`config.mk`:
```
export PLATFORM = ihp-sg13g2
export DESIGN_NAME = nand_bmask_pipe
export DESIGN_NICKNAME = d
export VERILOG_FILES = /design/src/rtl/nand_pkg.sv /design/src/rtl/nand_pipe_stage.sv /design/src/rtl/nand_bmask_pipe.sv
export SDC_FILE = /design/constraint.sdc
export NUM_CORES = 1
export LEC_CHECK = 0
export ABC_AREA = 1
export BUFFER_PORTS_ARGS = -buffer_cell sg13g2_buf_2
export CAP_MARGIN = 20
export CELL_PAD_IN_SITES_DETAIL_PLACEMENT = 2
export CELL_PAD_IN_SITES_GLOBAL_PLACEMENT = 2
export CORE_AREA = 22 22 85 88
export CTS_BUF_LIST = sg13g2_buf_16
export DETAILED_ROUTE_END_ITERATION = 6
export DIE_AREA = 0 0 107 110
export GPL_TIMING_DRIVEN = 0
export PLACE_DENSITY_LB_ADDON = 0.05
export RECOVER_POWER = 25
export SLEW_MARGIN = 20
export SYNTH_ARGS = -nofsm -noshare
export SYNTH_HDL_FRONTEND = slang
export SYNTH_SLANG_ARGS = --single-unit
```
`constraint.sdc`:
```
create_clock -name C -period 0.8 [get_ports C]
set_input_delay 0.16 -clock C [delete_from_list [all_inputs] [get_ports C]]
set_output_delay 0.16 -clock C [all_outputs]
set_load 0.02 [all_outputs]
```
`src/rtl/nand_pkg.sv`:
```
// rtl/nand_pkg.sv - shared constants and helpers for the masked NAND/AND pipeline
package nand_pkg;

    localparam logic [4:0] DEFAULT_INV_MASK = 5'b00011;
    localparam logic       MODE_NAND        = 1'b0;
    localparam logic       MODE_AND         = 1'b1;

    // Ceiling log2, minimum result 0; used for elaboration-time widths only.
    function automatic int clog2(input int value);
        int r;
        r = 0;
        for (int v = value - 1; v > 0; v = v >> 1) begin
            r = r + 1;
        end
        return r;
    endfunction

endpackage

```
`src/rtl/nand_pipe_stage.sv`:
```
// rtl/nand_pipe_stage.sv - one elastic valid/ready register slice
module nand_pipe_stage #(
    parameter int CHANNELS = 2
) (
    input  logic                C,
    input  logic                CLR,
    input  logic                in_valid,
    input  logic [CHANNELS-1:0] in_data,
    input  logic                out_ready,
    output logic                in_ready,
    output logic                out_valid,
    output logic [CHANNELS-1:0] out_data
);

    logic                valid_d, valid_q;
    logic [CHANNELS-1:0] data_d, data_q;

    // An empty slice always accepts, so bubbles collapse under a stalled consumer.
    assign in_ready = !valid_q || out_ready;

    always_comb begin
        valid_d = valid_q;
        data_d  = data_q;
        if (in_ready) begin
            valid_d = in_valid;
            if (in_valid) begin
                data_d = in_data;
            end
        end
    end

    always_ff @(posedge C or posedge CLR) begin
        if (CLR) begin
            valid_q <= 1'b0;
            data_q  <= '0;
        end else begin
            valid_q <= valid_d;
            data_q  <= data_d;
        end
    end

    assign out_valid = valid_q;
    assign out_data  = data_q;

endmodule

```
`src/rtl/nand_bmask_pipe.sv`:
```
// rtl/nand_bmask_pipe.sv - multi-channel masked NAND/AND with elastic register pipeline
module nand_bmask_pipe
    import nand_pkg::*;
#(
    parameter int               WIDTH    = 5,
    parameter int               CHANNELS = 2,
    parameter logic [WIDTH-1:0] INV_MASK = WIDTH'(DEFAULT_INV_MASK),
    parameter int               STAGES   = 2
) (
    input  logic                         C,
    input  logic                         CLR,
    input  logic [CHANNELS*WIDTH-1:0]    I,
    input  logic                         MODE,
    input  logic                         IN_VALID,
    output logic                         IN_READY,
    output logic [CHANNELS-1:0]          O,
    output logic                         OUT_VALID,
    input  logic                         OUT_READY,
    output logic [clog2(STAGES+1)-1:0]   OCCUPANCY
);

    localparam int OCC_W = clog2(STAGES + 1);

    logic [CHANNELS-1:0] func_data;

    always_comb begin
        func_data = '0;
        for (int c = 0; c < CHANNELS; c++) begin
            if (MODE == MODE_NAND) begin
                func_data[c] = ~(&(I[c*WIDTH +: WIDTH] ^ INV_MASK));
            end else begin
                func_data[c] = &(I[c*WIDTH +: WIDTH] ^ INV_MASK);
            end
        end
    end

    // Each slice keeps its own nets so the ready chain is not one circular vector.
    for (genvar k = 0; k < STAGES; k++) begin : g_stage
        logic                up_valid;
        logic [CHANNELS-1:0] up_data;
        logic                dn_ready;
        logic                st_in_ready;
        logic                st_valid;
        logic [CHANNELS-1:0] st_data;

        if (k == 0) begin : g_head
            assign up_valid = IN_VALID;
            assign up_data  = func_data;
        end else begin : g_body
            assign up_valid = g_stage[k-1].st_valid;
            assign up_data  = g_stage[k-1].st_data;
        end

        if (k == STAGES - 1) begin : g_tail
            assign dn_ready = OUT_READY;
        end else begin : g_link
            assign dn_ready = g_stage[k+1].st_in_ready;
        end

        nand_pipe_stage #(
            .CHANNELS (CHANNELS)
        ) u_stage (
            .C         (C),
            .CLR       (CLR),
            .in_valid  (up_valid),
            .in_data   (up_data),
            .out_ready (dn_ready),
            .in_ready  (st_in_ready),
            .out_valid (st_valid),
            .out_data  (st_data)
        );
    end

    assign IN_READY  = g_stage[0].st_in_ready;
    assign OUT_VALID = g_stage[STAGES-1].st_valid;
    assign O         = g_stage[STAGES-1].st_data;

    // Internal slice-to-slice moves never change the count; only the two ends do.
    logic             in_xfer, out_xfer;
    logic [OCC_W-1:0] occ_d, occ_q;

    assign in_xfer  = IN_VALID && IN_READY;
    assign out_xfer = OUT_VALID && OUT_READY;

    always_comb begin
        occ_d = occ_q;
        if (in_xfer && !out_xfer) begin
            occ_d = occ_q + OCC_W'(1);
        end else if (!in_xfer && out_xfer) begin
            occ_d = occ_q - OCC_W'(1);
        end
    end

    always_ff @(posedge C or posedge CLR) begin
        if (CLR) begin
            occ_q <= '0;
        end else begin
            occ_q <= occ_d;
        end
    end

    assign OCCUPANCY = occ_q;

endmodule

```
==> flow_summary.ini, run 1 <==
[floorplan]
die_x_um = 107
rows = 17
design.core.area_um2 = 4040
initial_utilization_pct = 18.2
die_height_um = 110
taps = 0
die-area_um2 = 11800
ios = 21

[cts]
numCtsBuffers = 3
clk_pin_slew_worst_paths_ps = 20
postCtsHoldBufs = 0
htreeDepth = 1
clock_latency_ps = 120
root_buffer = buf_16
cts_sinks = 8
cts_tree = done
clockBufferDepth = 2

[logic_synthesis]
netlist_area_um2 = 735
netlist_instances = 46
synth_seq_cells = 8
ys_warn_count = 1
yosys.area.top_type_share_pct = 53.3
synthMuxAreaShare_pct = 4.94
synth_top_cell_by_area = dfrbpq_1
synth_comb_area_leader = simple AND/OR/NAND/NOR gates
synth_compound_area_share_pct = 0
synth_cell_types = 14
synth-xor-area-share_pct = 3.95
yosys-top-cells-area = dfrbpq_1, nand2_1, nand3_1
syn-num-nets = 61
synth_seq_area_share_pct = 53.3
avgSynthCellArea_um2 = 16.0
synth-simple-area-share_pct = 31.9

[sta]
setup_ws_ps = 37.2
hold_slack_ps = 261
slew_headroom_pct = 90.8
finalCritPeriodShare_pct = 95.4
worst_pin_slew_ps = 230
skew_ps = 0.694
layout_min_cycle_time_ps = 763
fmax_mhz = 1310
drv_slew = 0
tns_ps = 0
finalHoldViolCount = 0
rsz0062_at_grt = yes
drv_fanout = 0
setup_viol = 0

[critical_path]
cp_top_family = flip-flops
crit_chain = nand3_1 > buf_4 > buf_2
endpoint_kind = output pin
crit_slowest_cell = dfrbpq_2
slowest_delay_ps = 190
cp_num_buf_inv = 2
worst_setup_path_start_kind = flip-flop
cp_max_fo = 4
required_ps = 640
critPathKind = flip-flop to output pin
cp.arrival_ps = 600

[final_layout]
fin_util_pct = 27.4
multi_input_area_um2 = 303
nFillCells = 303
regArea_um2 = 394
drive_gt1_share_pct = 41.3
syn2layout_area_growth_pct = 50.9
nNetsFinal = 91
fin_cells = 75
n_antenna_cell = 0

[placement]
gp_congestion = 0.536
io_buffers = 20
hpwlAfterDp_um = 1460
placed_cells = 66
dp_slack_ps = -90.8

[detailed_routing]
drc = 0
first_pass_iters = 4
num_vias = 358
routed_wl_um = 1810
vias_per_cell = 4.77
drtIter0Drc = 12
antenna_left = 0
wl_per_cell_um = 24.1

[global_routing]
use_metal4_pct = 0
grt_antenna_before_repair = 0
grt_overflow = 0
busiest_layer = Metal2
grt_pass1_wl_um = 2860
metal2_usage_pct = 5.92
use_metal3_pct = 4.01
grt_max_degree = 9
grt_usage_pct = 2.44
grt_pass1_vias = 427

[power_and_ir_drop]
leakagePower_uw = 0.185
powerDensity_nw_per_um2 = 1580
peakVddDrop_v = 0.00455

[outcome]
status = completed

[min_path]
worst_hold_path_type = input port to flip-flop

[job]
max-cap-violations = 0
-- worst paths after layout --
check                      slack, ps                                  startpoint                                          to  cells past startpoint
min in group asynchronous        440                                         CLR    g_stage[1].u_stage.out_valid$_DFFE_PP0P_                      2
max reg2reg                       50    g_stage[1].u_stage.out_valid$_DFFE_PP0P_                    OCCUPANCY[0]$_DFFE_PP0P_                      6
min reg2reg                      290  g_stage[0].u_stage.out_data[0]$_DFFE_PP0P_  g_stage[0].u_stage.out_data[0]$_DFFE_PP0P_                      2
max                               40    g_stage[1].u_stage.out_valid$_DFFE_PP0P_                                    IN_READY                      3
max in group asynchronous        340                                         CLR                    OCCUPANCY[0]$_DFFE_PP0P_                      2
min                              260                                   OUT_READY    g_stage[1].u_stage.out_valid$_DFFE_PP0P_                      4
-- synth_stat cells (all sizes together) --
library cell and number:
dfrbpq 8, inv 7, mux2 2, nand2 13, nand2b 1, nand3 5
nand4 3, nor2 2, nor2b 1, nor3 2, xnor2 2
-- sequential cells by signal, summed over array words and instances, names as in the netlist --
| register | cells |
|---|---|
| g_stage.u_stage.out_data | 4 |
| g_stage.u_stage.out_valid | 2 |
| OCCUPANCY | 2 |
-- worst reg2reg max path: stages (launching register included) --
cell	delay [ps]
dfrbpq_2	190
nand3_1	100
buf_4	100
nand2_2	60
nor2b_2	40
nor2_2	50
xnor2_1	80
-- per-layer routing --
layer | wire length, um | up-vias
Metal4 | 20 | 0
Metal5 | 0 | -
Metal2 | 934 | 140
Metal3 | 853 | 7
Metal1 | - | 211
-- repair_timing --
action                                  4_1_cts  5_1_grt
gates resized for setup                       0        2
gates cloned                                  0        0
pin swaps                                     1        1
hold endpoints to repair                      0        0
setup buffers                                 2        3
endpoints found under the setup margin        4        4
-- report_power, final --
group,switching [uW],internal (uW)
Clock,147,548
Combinational,155,157
Sequential,46.8,699
Total,349,1400
-- area by class of cell --
cell class,count,share of cell area (%)
flip-flops and latches,8,35.5
clock inverters,1,0.491
inverters,7,4.09
repair buffers,25,20.3
clock buffers,3,12.3
multi-input cells,31,27.3
-- cells by family after synthesis --
logic type,Yosys count
AND/OR/NAND/NOR,27
multiplexers,2
flip-flops,8
buffers and inverters,7
XOR/XNOR,2
-- through the flow --
step,power (uW),cell area (um2)
after floorplan,921,737
after global placement,1060,918
after detailed placement,1060,918
after CTS,1770,1080
after global routing,1830,1110
final,1750,1110
-- placed cells by master (no fill, tap or decap), drive strengths merged --
cell / count
mux2: 2
nor2b: 1
dfrbpq: 8
nor2: 2
nand2: 13
nor3: 2
nand2b: 1
xnor2: 2
nand3: 5
inv: 8
nand4: 3
buf: 28
No activity file was read; power rests on OpenSTA's default activity.
==> run 2, diff against run 1 <==
ABC_AREA = unset   (was 1)
==> flow_summary.ini, run 2 <==
[outcome]
status = completed

[final_layout]
nNetsFinal = 77
fin_cells = 61
drive_gt1_share_pct = 41.0
regArea_um2 = 394
multi_input_area_um2 = 276
final_common_cell = buf_2
n_antenna_cell = 0
nFillCells = 302
largest_reg_flops = 4
fin_util_pct = 25.1
mostFrequentLayoutCells = buf_2, dfrbpq_1, nand2_1, xor2_1, o21ai_1
syn2layout_area_growth_pct = 51.2

[min_path]
worst_hold_path_type = input port to flip-flop
min_from = IN_VALID
min_path_cells = 2
holdPathEnd = g_stage[0].u_stage.out_valid$_DFFE_PP0P_

[detailed_routing]
drtIter0Drc = 7
antenna_left = 0
first_pass_iters = 4
drc = 0
vias_per_cell = 4.95
num_vias = 302
wl_per_cell_um = 27.3
routed_wl_um = 1670

[logic_synthesis]
synth_seq_cells = 8
yosysMostFrequentCell = dfrbpq_1
synth_top_cell_by_area = dfrbpq_1
synthFlopType = dfrbpq_1
netlist_area_um2 = 670
synth_cell_types = 10
ys_warn_count = 1
syn-num-nets = 50
synthTopCellsByCount = dfrbpq_1, nand2_1, o21ai_1, xor2_1
netlist_instances = 35
avgSynthCellArea_um2 = 19.1
yosys-top-cells-area = dfrbpq_1, xor2_1, nand2_1
yosys.area.top_type_share_pct = 58.5
synth_seq_area_share_pct = 58.5

[critical_path]
crit_slowest_cell = dfrbpq_1
cp.arrival_ps = 710
slowest_delay_ps = 190
required_ps = 790
cp_max_fo = 4
r2r_end = OCCUPANCY[1]$_DFFE_PP0P_
critPathKind = flip-flop to flip-flop
worst_setup_path_start_kind = flip-flop
critPathMostFrequentCell = o21ai_1
reg2regPathDepth = 4
ff2ff_setup_slack_ps = 80
crit_chain = o21ai_1 > nand3_1 > o21ai_1 > xor2_1
reg2reg_from = g_stage[0].u_stage.out_valid$_DFFE_PP0P_
endpoint_kind = flip-flop

[placement]
gp_congestion = 0.568
dp_slack_ps = 32.0
placed_cells = 55
io_buffers = 20
hpwlAfterDp_um = 1440

[cts]
postCtsHoldBufs = 0
htreeDepth = 1
clock_latency_ps = 120
clk_pin_slew_worst_paths_ps = 20
root_buffer = buf_16
numCtsBuffers = 3
cts_sinks = 8
cts_tree = done
clockBufferDepth = 2

[sta]
drv_slew = 0
setup_ws_ps = 83.9
fmax_mhz = 1400
drv_fanout = 0
setup_viol = 0
layout_min_cycle_time_ps = 716
rsz0062_at_grt = no
skew_ps = 0.471
worst_pin_slew_ps = 220
slew_headroom_pct = 91.2
tns_ps = 0
finalHoldViolCount = 0
finalCritPeriodShare_pct = 89.5

[job]
max-cap-violations = 0

[global_routing]
grt_overflow = 0
grt_pass1_vias = 360
grt_antenna_before_repair = 0
grt_usage_pct = 2.08
grt_pass1_wl_um = 2420
grt_max_degree = 9

[floorplan]
ios = 21
die_x_um = 107
initial_utilization_pct = 16.6
die_height_um = 110
design.core.area_um2 = 4040
die-area_um2 = 11800
taps = 0
rows = 17

[power_and_ir_drop]
powerDensity_nw_per_um2 = 1610
leakagePower_uw = 0.192
peakVddDrop_v = 0.00294
design_power_total_uw = 1630
-- run 2: cell count changes in the layout (fill, tap and decap cells not counted), moves of 2 or more --
cell / before / now
nand2_1: 12 / 5
inv_1: 6 / 2
o21ai_1: 0 / 4
xor2_1: 0 / 4
nand4_1: 3 / 0
buf_1: 4 / 2
nand2b_1: 1 / 3
nand3_1: 5 / 3
nand3b_1: 0 / 2
nor2_2: 2 / 0
xnor2_1: 2 / 0
-- run 2: cell families (layout without fill, tap and decap cells) --
family / count (synthesis) / count (layout) / share of synthesized area [%]
and+or+nand+nor: 16 / 16 / 21.1
DFF: 8 / 8 / 58.5
AOI/OAI and AO/OA: 4 / 4 / 5.42
xor gates and xnor gates: 4 / 4 / 8.67
muxes: 2 / 2 / 5.42
buffers and inverters: 1 / 27 / 0.813
-- run 2: layout make-up --
| cell class | count | area share, % |
|---|---|---|
| clock buffers | 3 | 13.4 |
| clock inverters | 1 | 0.538 |
| multi-input cells | 26 | 27.2 |
| inverters | 1 | 0.538 |
| repair buffers | 22 | 19.4 |
| flip-flops and latches | 8 | 38.9 |
-- run 2: what timing repair did --
action                                  4_1_cts  5_1_grt
setup buffers                                 0        2
resized for setup                             0        0
endpoints found under the setup margin        0        2
-- run 2: how the worst max path moves through the flow --
stage	from	to	slack (ps)
after detailed placement	I[9]	g_stage[0].u_stage.out_data[1]$_DFFE_PP0P_	30
after floorplan	g_stage[1].u_stage.out_valid$_DFFE_PP0P_	g_stage[0].u_stage.out_data[0]$_DFFE_PP0P_	10
after global routing	g_stage[0].u_stage.out_valid$_DFFE_PP0P_	OCCUPANCY[1]$_DFFE_PP0P_	3
after CTS	g_stage[0].u_stage.out_valid$_DFFE_PP0P_	IN_READY	9
final	g_stage[0].u_stage.out_valid$_DFFE_PP0P_	OCCUPANCY[1]$_DFFE_PP0P_	80
after global placement	OUT_READY	OCCUPANCY[1]$_DFFE_PP0P_	50
-- run 2: power by group --
part | switching (uW) | total [uW] | internal (uW)
clock network | 139 | 687 | 548
registers | 43.1 | 709 | 666
logic | 115 | 230 | 114
total | 297 | 1630 | 1330
-- run 2: layer usage --
| layer | global-route usage [%] | vias up | part of all wire (%) | routed length [um] |
|---|---|---|---|---|
| Metal1 | - | 176 | - | - |
| Metal5 | 0 | - | 0 | 0 |
| Metal3 | 3.98 | 2 | 53 | 884 |
| Metal4 | 0 | 0 | 0.060 | 1 |
| Metal2 | 4.37 | 124 | 47 | 778 |
-- run 2: critical path, delay by kind of cell (launching register included) --
| kind | cells | cell delay [ps] |
|---|---|---|
| and+or+nand+nor | 1 | 100 |
| AOI/OAI and AO/OA | 2 | 180 |
| xor gates and xnor gates | 1 | 120 |
| DFF | 1 | 190 |
-- run 2: stage by stage --
stage / area (um2) / hold WS, ps
floorplan: 675 / 257
global placement: 856 / 268
detailed placement: 856 / 270
CTS: 998 / 240
global route: 1010 / 261
finish: 1010 / 242
==> run 3, diff against run 2 <==
clock period = 0.9 ns   (was 0.8 ns; I/O delays follow)
==> flow_summary.ini, run 3 (same netlist as run 2, synthesis figures left out) <==
[outcome]
status = completed

[cts]
clock_latency_ps = 120
postCtsHoldBufs = 0
root_buffer = buf_16
htreeDepth = 1
postCtsSetupRepairBufs = 0
cts_resized = 0
clockBufferDepth = 2
cts_sinks = 8
cts_tree = done
clk_pin_slew_worst_paths_ps = 20
numCtsBuffers = 3

[power_and_ir_drop]
share_comb_of_total_power_pct = 13.9
leakagePower_uw = 0.195
p_clk_share_pct = 42.3
peakVddDrop_v = 0.00190
p_int_uw = 1170
seqPwrFrac_pct = 43.9
swShare_pct = 18.1
powerDensity_nw_per_um2 = 1450
switchingPower_uw = 260

[critical_path]
cp_top_family = flip-flops
cp_max_fo = 5
critPathKind = flip-flop to output pin
ff2ff_setup_slack_ps = 170
r2r_end = OCCUPANCY[1]$_DFFE_PP0P_
required_ps = 720
crit_slowest_cell = dfrbpq_1
slowest_delay_ps = 210
cp.arrival_ps = 610
cp_num_buf_inv = 1
worst_setup_path_start_kind = flip-flop
endpoint_kind = output pin
crit_chain = nand3b_1 > buf_2
reg2regPathDepth = 4
reg2reg_from = g_stage[0].u_stage.out_valid$_DFFE_PP0P_

[sta]
finalCritPeriodShare_pct = 88.0
skew_ps = 0.433
slew_headroom_pct = 91.5
finalHoldViolCount = 0
setup_ws_ps = 108
tns_ps = 0
layout_min_cycle_time_ps = 792
setup_viol = 0
drv_fanout = 0
worst_pin_slew_ps = 214
drv_slew = 0
rsz0062_at_grt = no
fmax_mhz = 1260

[final_layout]
syn2layout_area_growth_pct = 47.4
design_area_um2 = 987
fin_util_pct = 24.4
regArea_um2 = 392
largest_reg_flops = 4
nNetsFinal = 75
nFillCells = 299
drive_gt1_share_pct = 39.7
multi_input_area_um2 = 272
fin_cells = 58
mostFrequentLayoutCells = buf_2, dfrbpq_1, nand2_1, xor2_1, o21ai_1
n_antenna_cell = 0
final_common_cell = buf_2

[min_path]
min_from = IN_VALID
holdPathEnd = g_stage[0].u_stage.out_valid$_DFFE_PP0P_
worst_hold_path_type = input port to flip-flop
min_path_cells = 2

[detailed_routing]
antenna_left = 0
drc = 0
routed_wl_um = 1660
vias_per_cell = 5.28
first_pass_iters = 2
wl_per_cell_um = 28.7
drtIter0Drc = 5
num_vias = 306

[job]
max-cap-violations = 0

[global_routing]
grt_antenna_before_repair = 0
grt_pass1_wl_um = 2410
grt_usage_pct = 2.14
grt_max_degree = 9
busiest_layer = Metal2
metal2_usage_pct = 5.68
use_metal3_pct = 3.15
use_metal4_pct = 0
grt_overflow = 0
grt_pass1_vias = 349

[placement]
postPlaceCellArea_um2 = 851
dp_slack_ps = 66.9
hpwlAfterDp_um = 1440
placed_cells = 55
gp_congestion = 0.538
io_buffers = 20

[floorplan]
taps = 0
die_height_um = 110
ios = 21
initial_utilization_pct = 16.6
die-area_um2 = 11800
design.core.area_um2 = 4040
rows = 17
die_x_um = 107
run 3: changes by cell type in the layout (fill, tap and decap cells not counted), sizes merged:
cell  previous run  this run
buf             25        23
inv              2         1
run 3: worst max path at each step:
stage	from	to	slack, ps	cells after the start
final	g_stage[1].u_stage.out_valid$_DFFE_PP0P_	IN_READY	110	2
after global routing	g_stage[1].u_stage.out_valid$_DFFE_PP0P_	IN_READY	70	2
after CTS	g_stage[1].u_stage.out_valid$_DFFE_PP0P_	IN_READY	90	2
after detailed placement	I[3]	g_stage[0].u_stage.out_data[0]$_DFFE_PP0P_	70	5
after global placement	OUT_READY	OCCUPANCY[1]$_DFFE_PP0P_	120	5
after floorplan	g_stage[1].u_stage.out_valid$_DFFE_PP0P_	g_stage[0].u_stage.out_data[0]$_DFFE_PP0P_	30	4
run 3: per-stage QoR:
step | power (uW) | hold WS, ps
after floorplan | 738 | 262
after global placement | 836 | 272
after detailed placement | 840 | 269
after CTS | 1450 | 261
after global routing | 1480 | 281
final | 1430 | 259
run 3: layout make-up:
cell class | count | share of cell area [%]
Clock buffer | 3 | 13.8
Timing Repair Buffer | 20 | 18.4
Sequential cell | 8 | 39.7
Multi-Input combinational cell | 26 | 27.6
Inverter | 1 | 0.551
run 3: metal layers:
metal / vias up / wire, um / share of wire, %
Metal1: 173 / - / -
Metal2: 131 / 951 / 57
Metal3: 2 / 705 / 42
Metal4: 0 / 5 / 0.30
Metal5: - / 0 / 0
run 3: power by group through the flow:
stage	combinational (uW)	clock (uW)	sequential, uW
6_report	199	606	629
5_1_grt	217	630	638
4_1_cts	207	613	633
3_5_place_dp	206	0	634
3_3_place_gp	205	0	631
2_1_floorplan	71.0	0	667
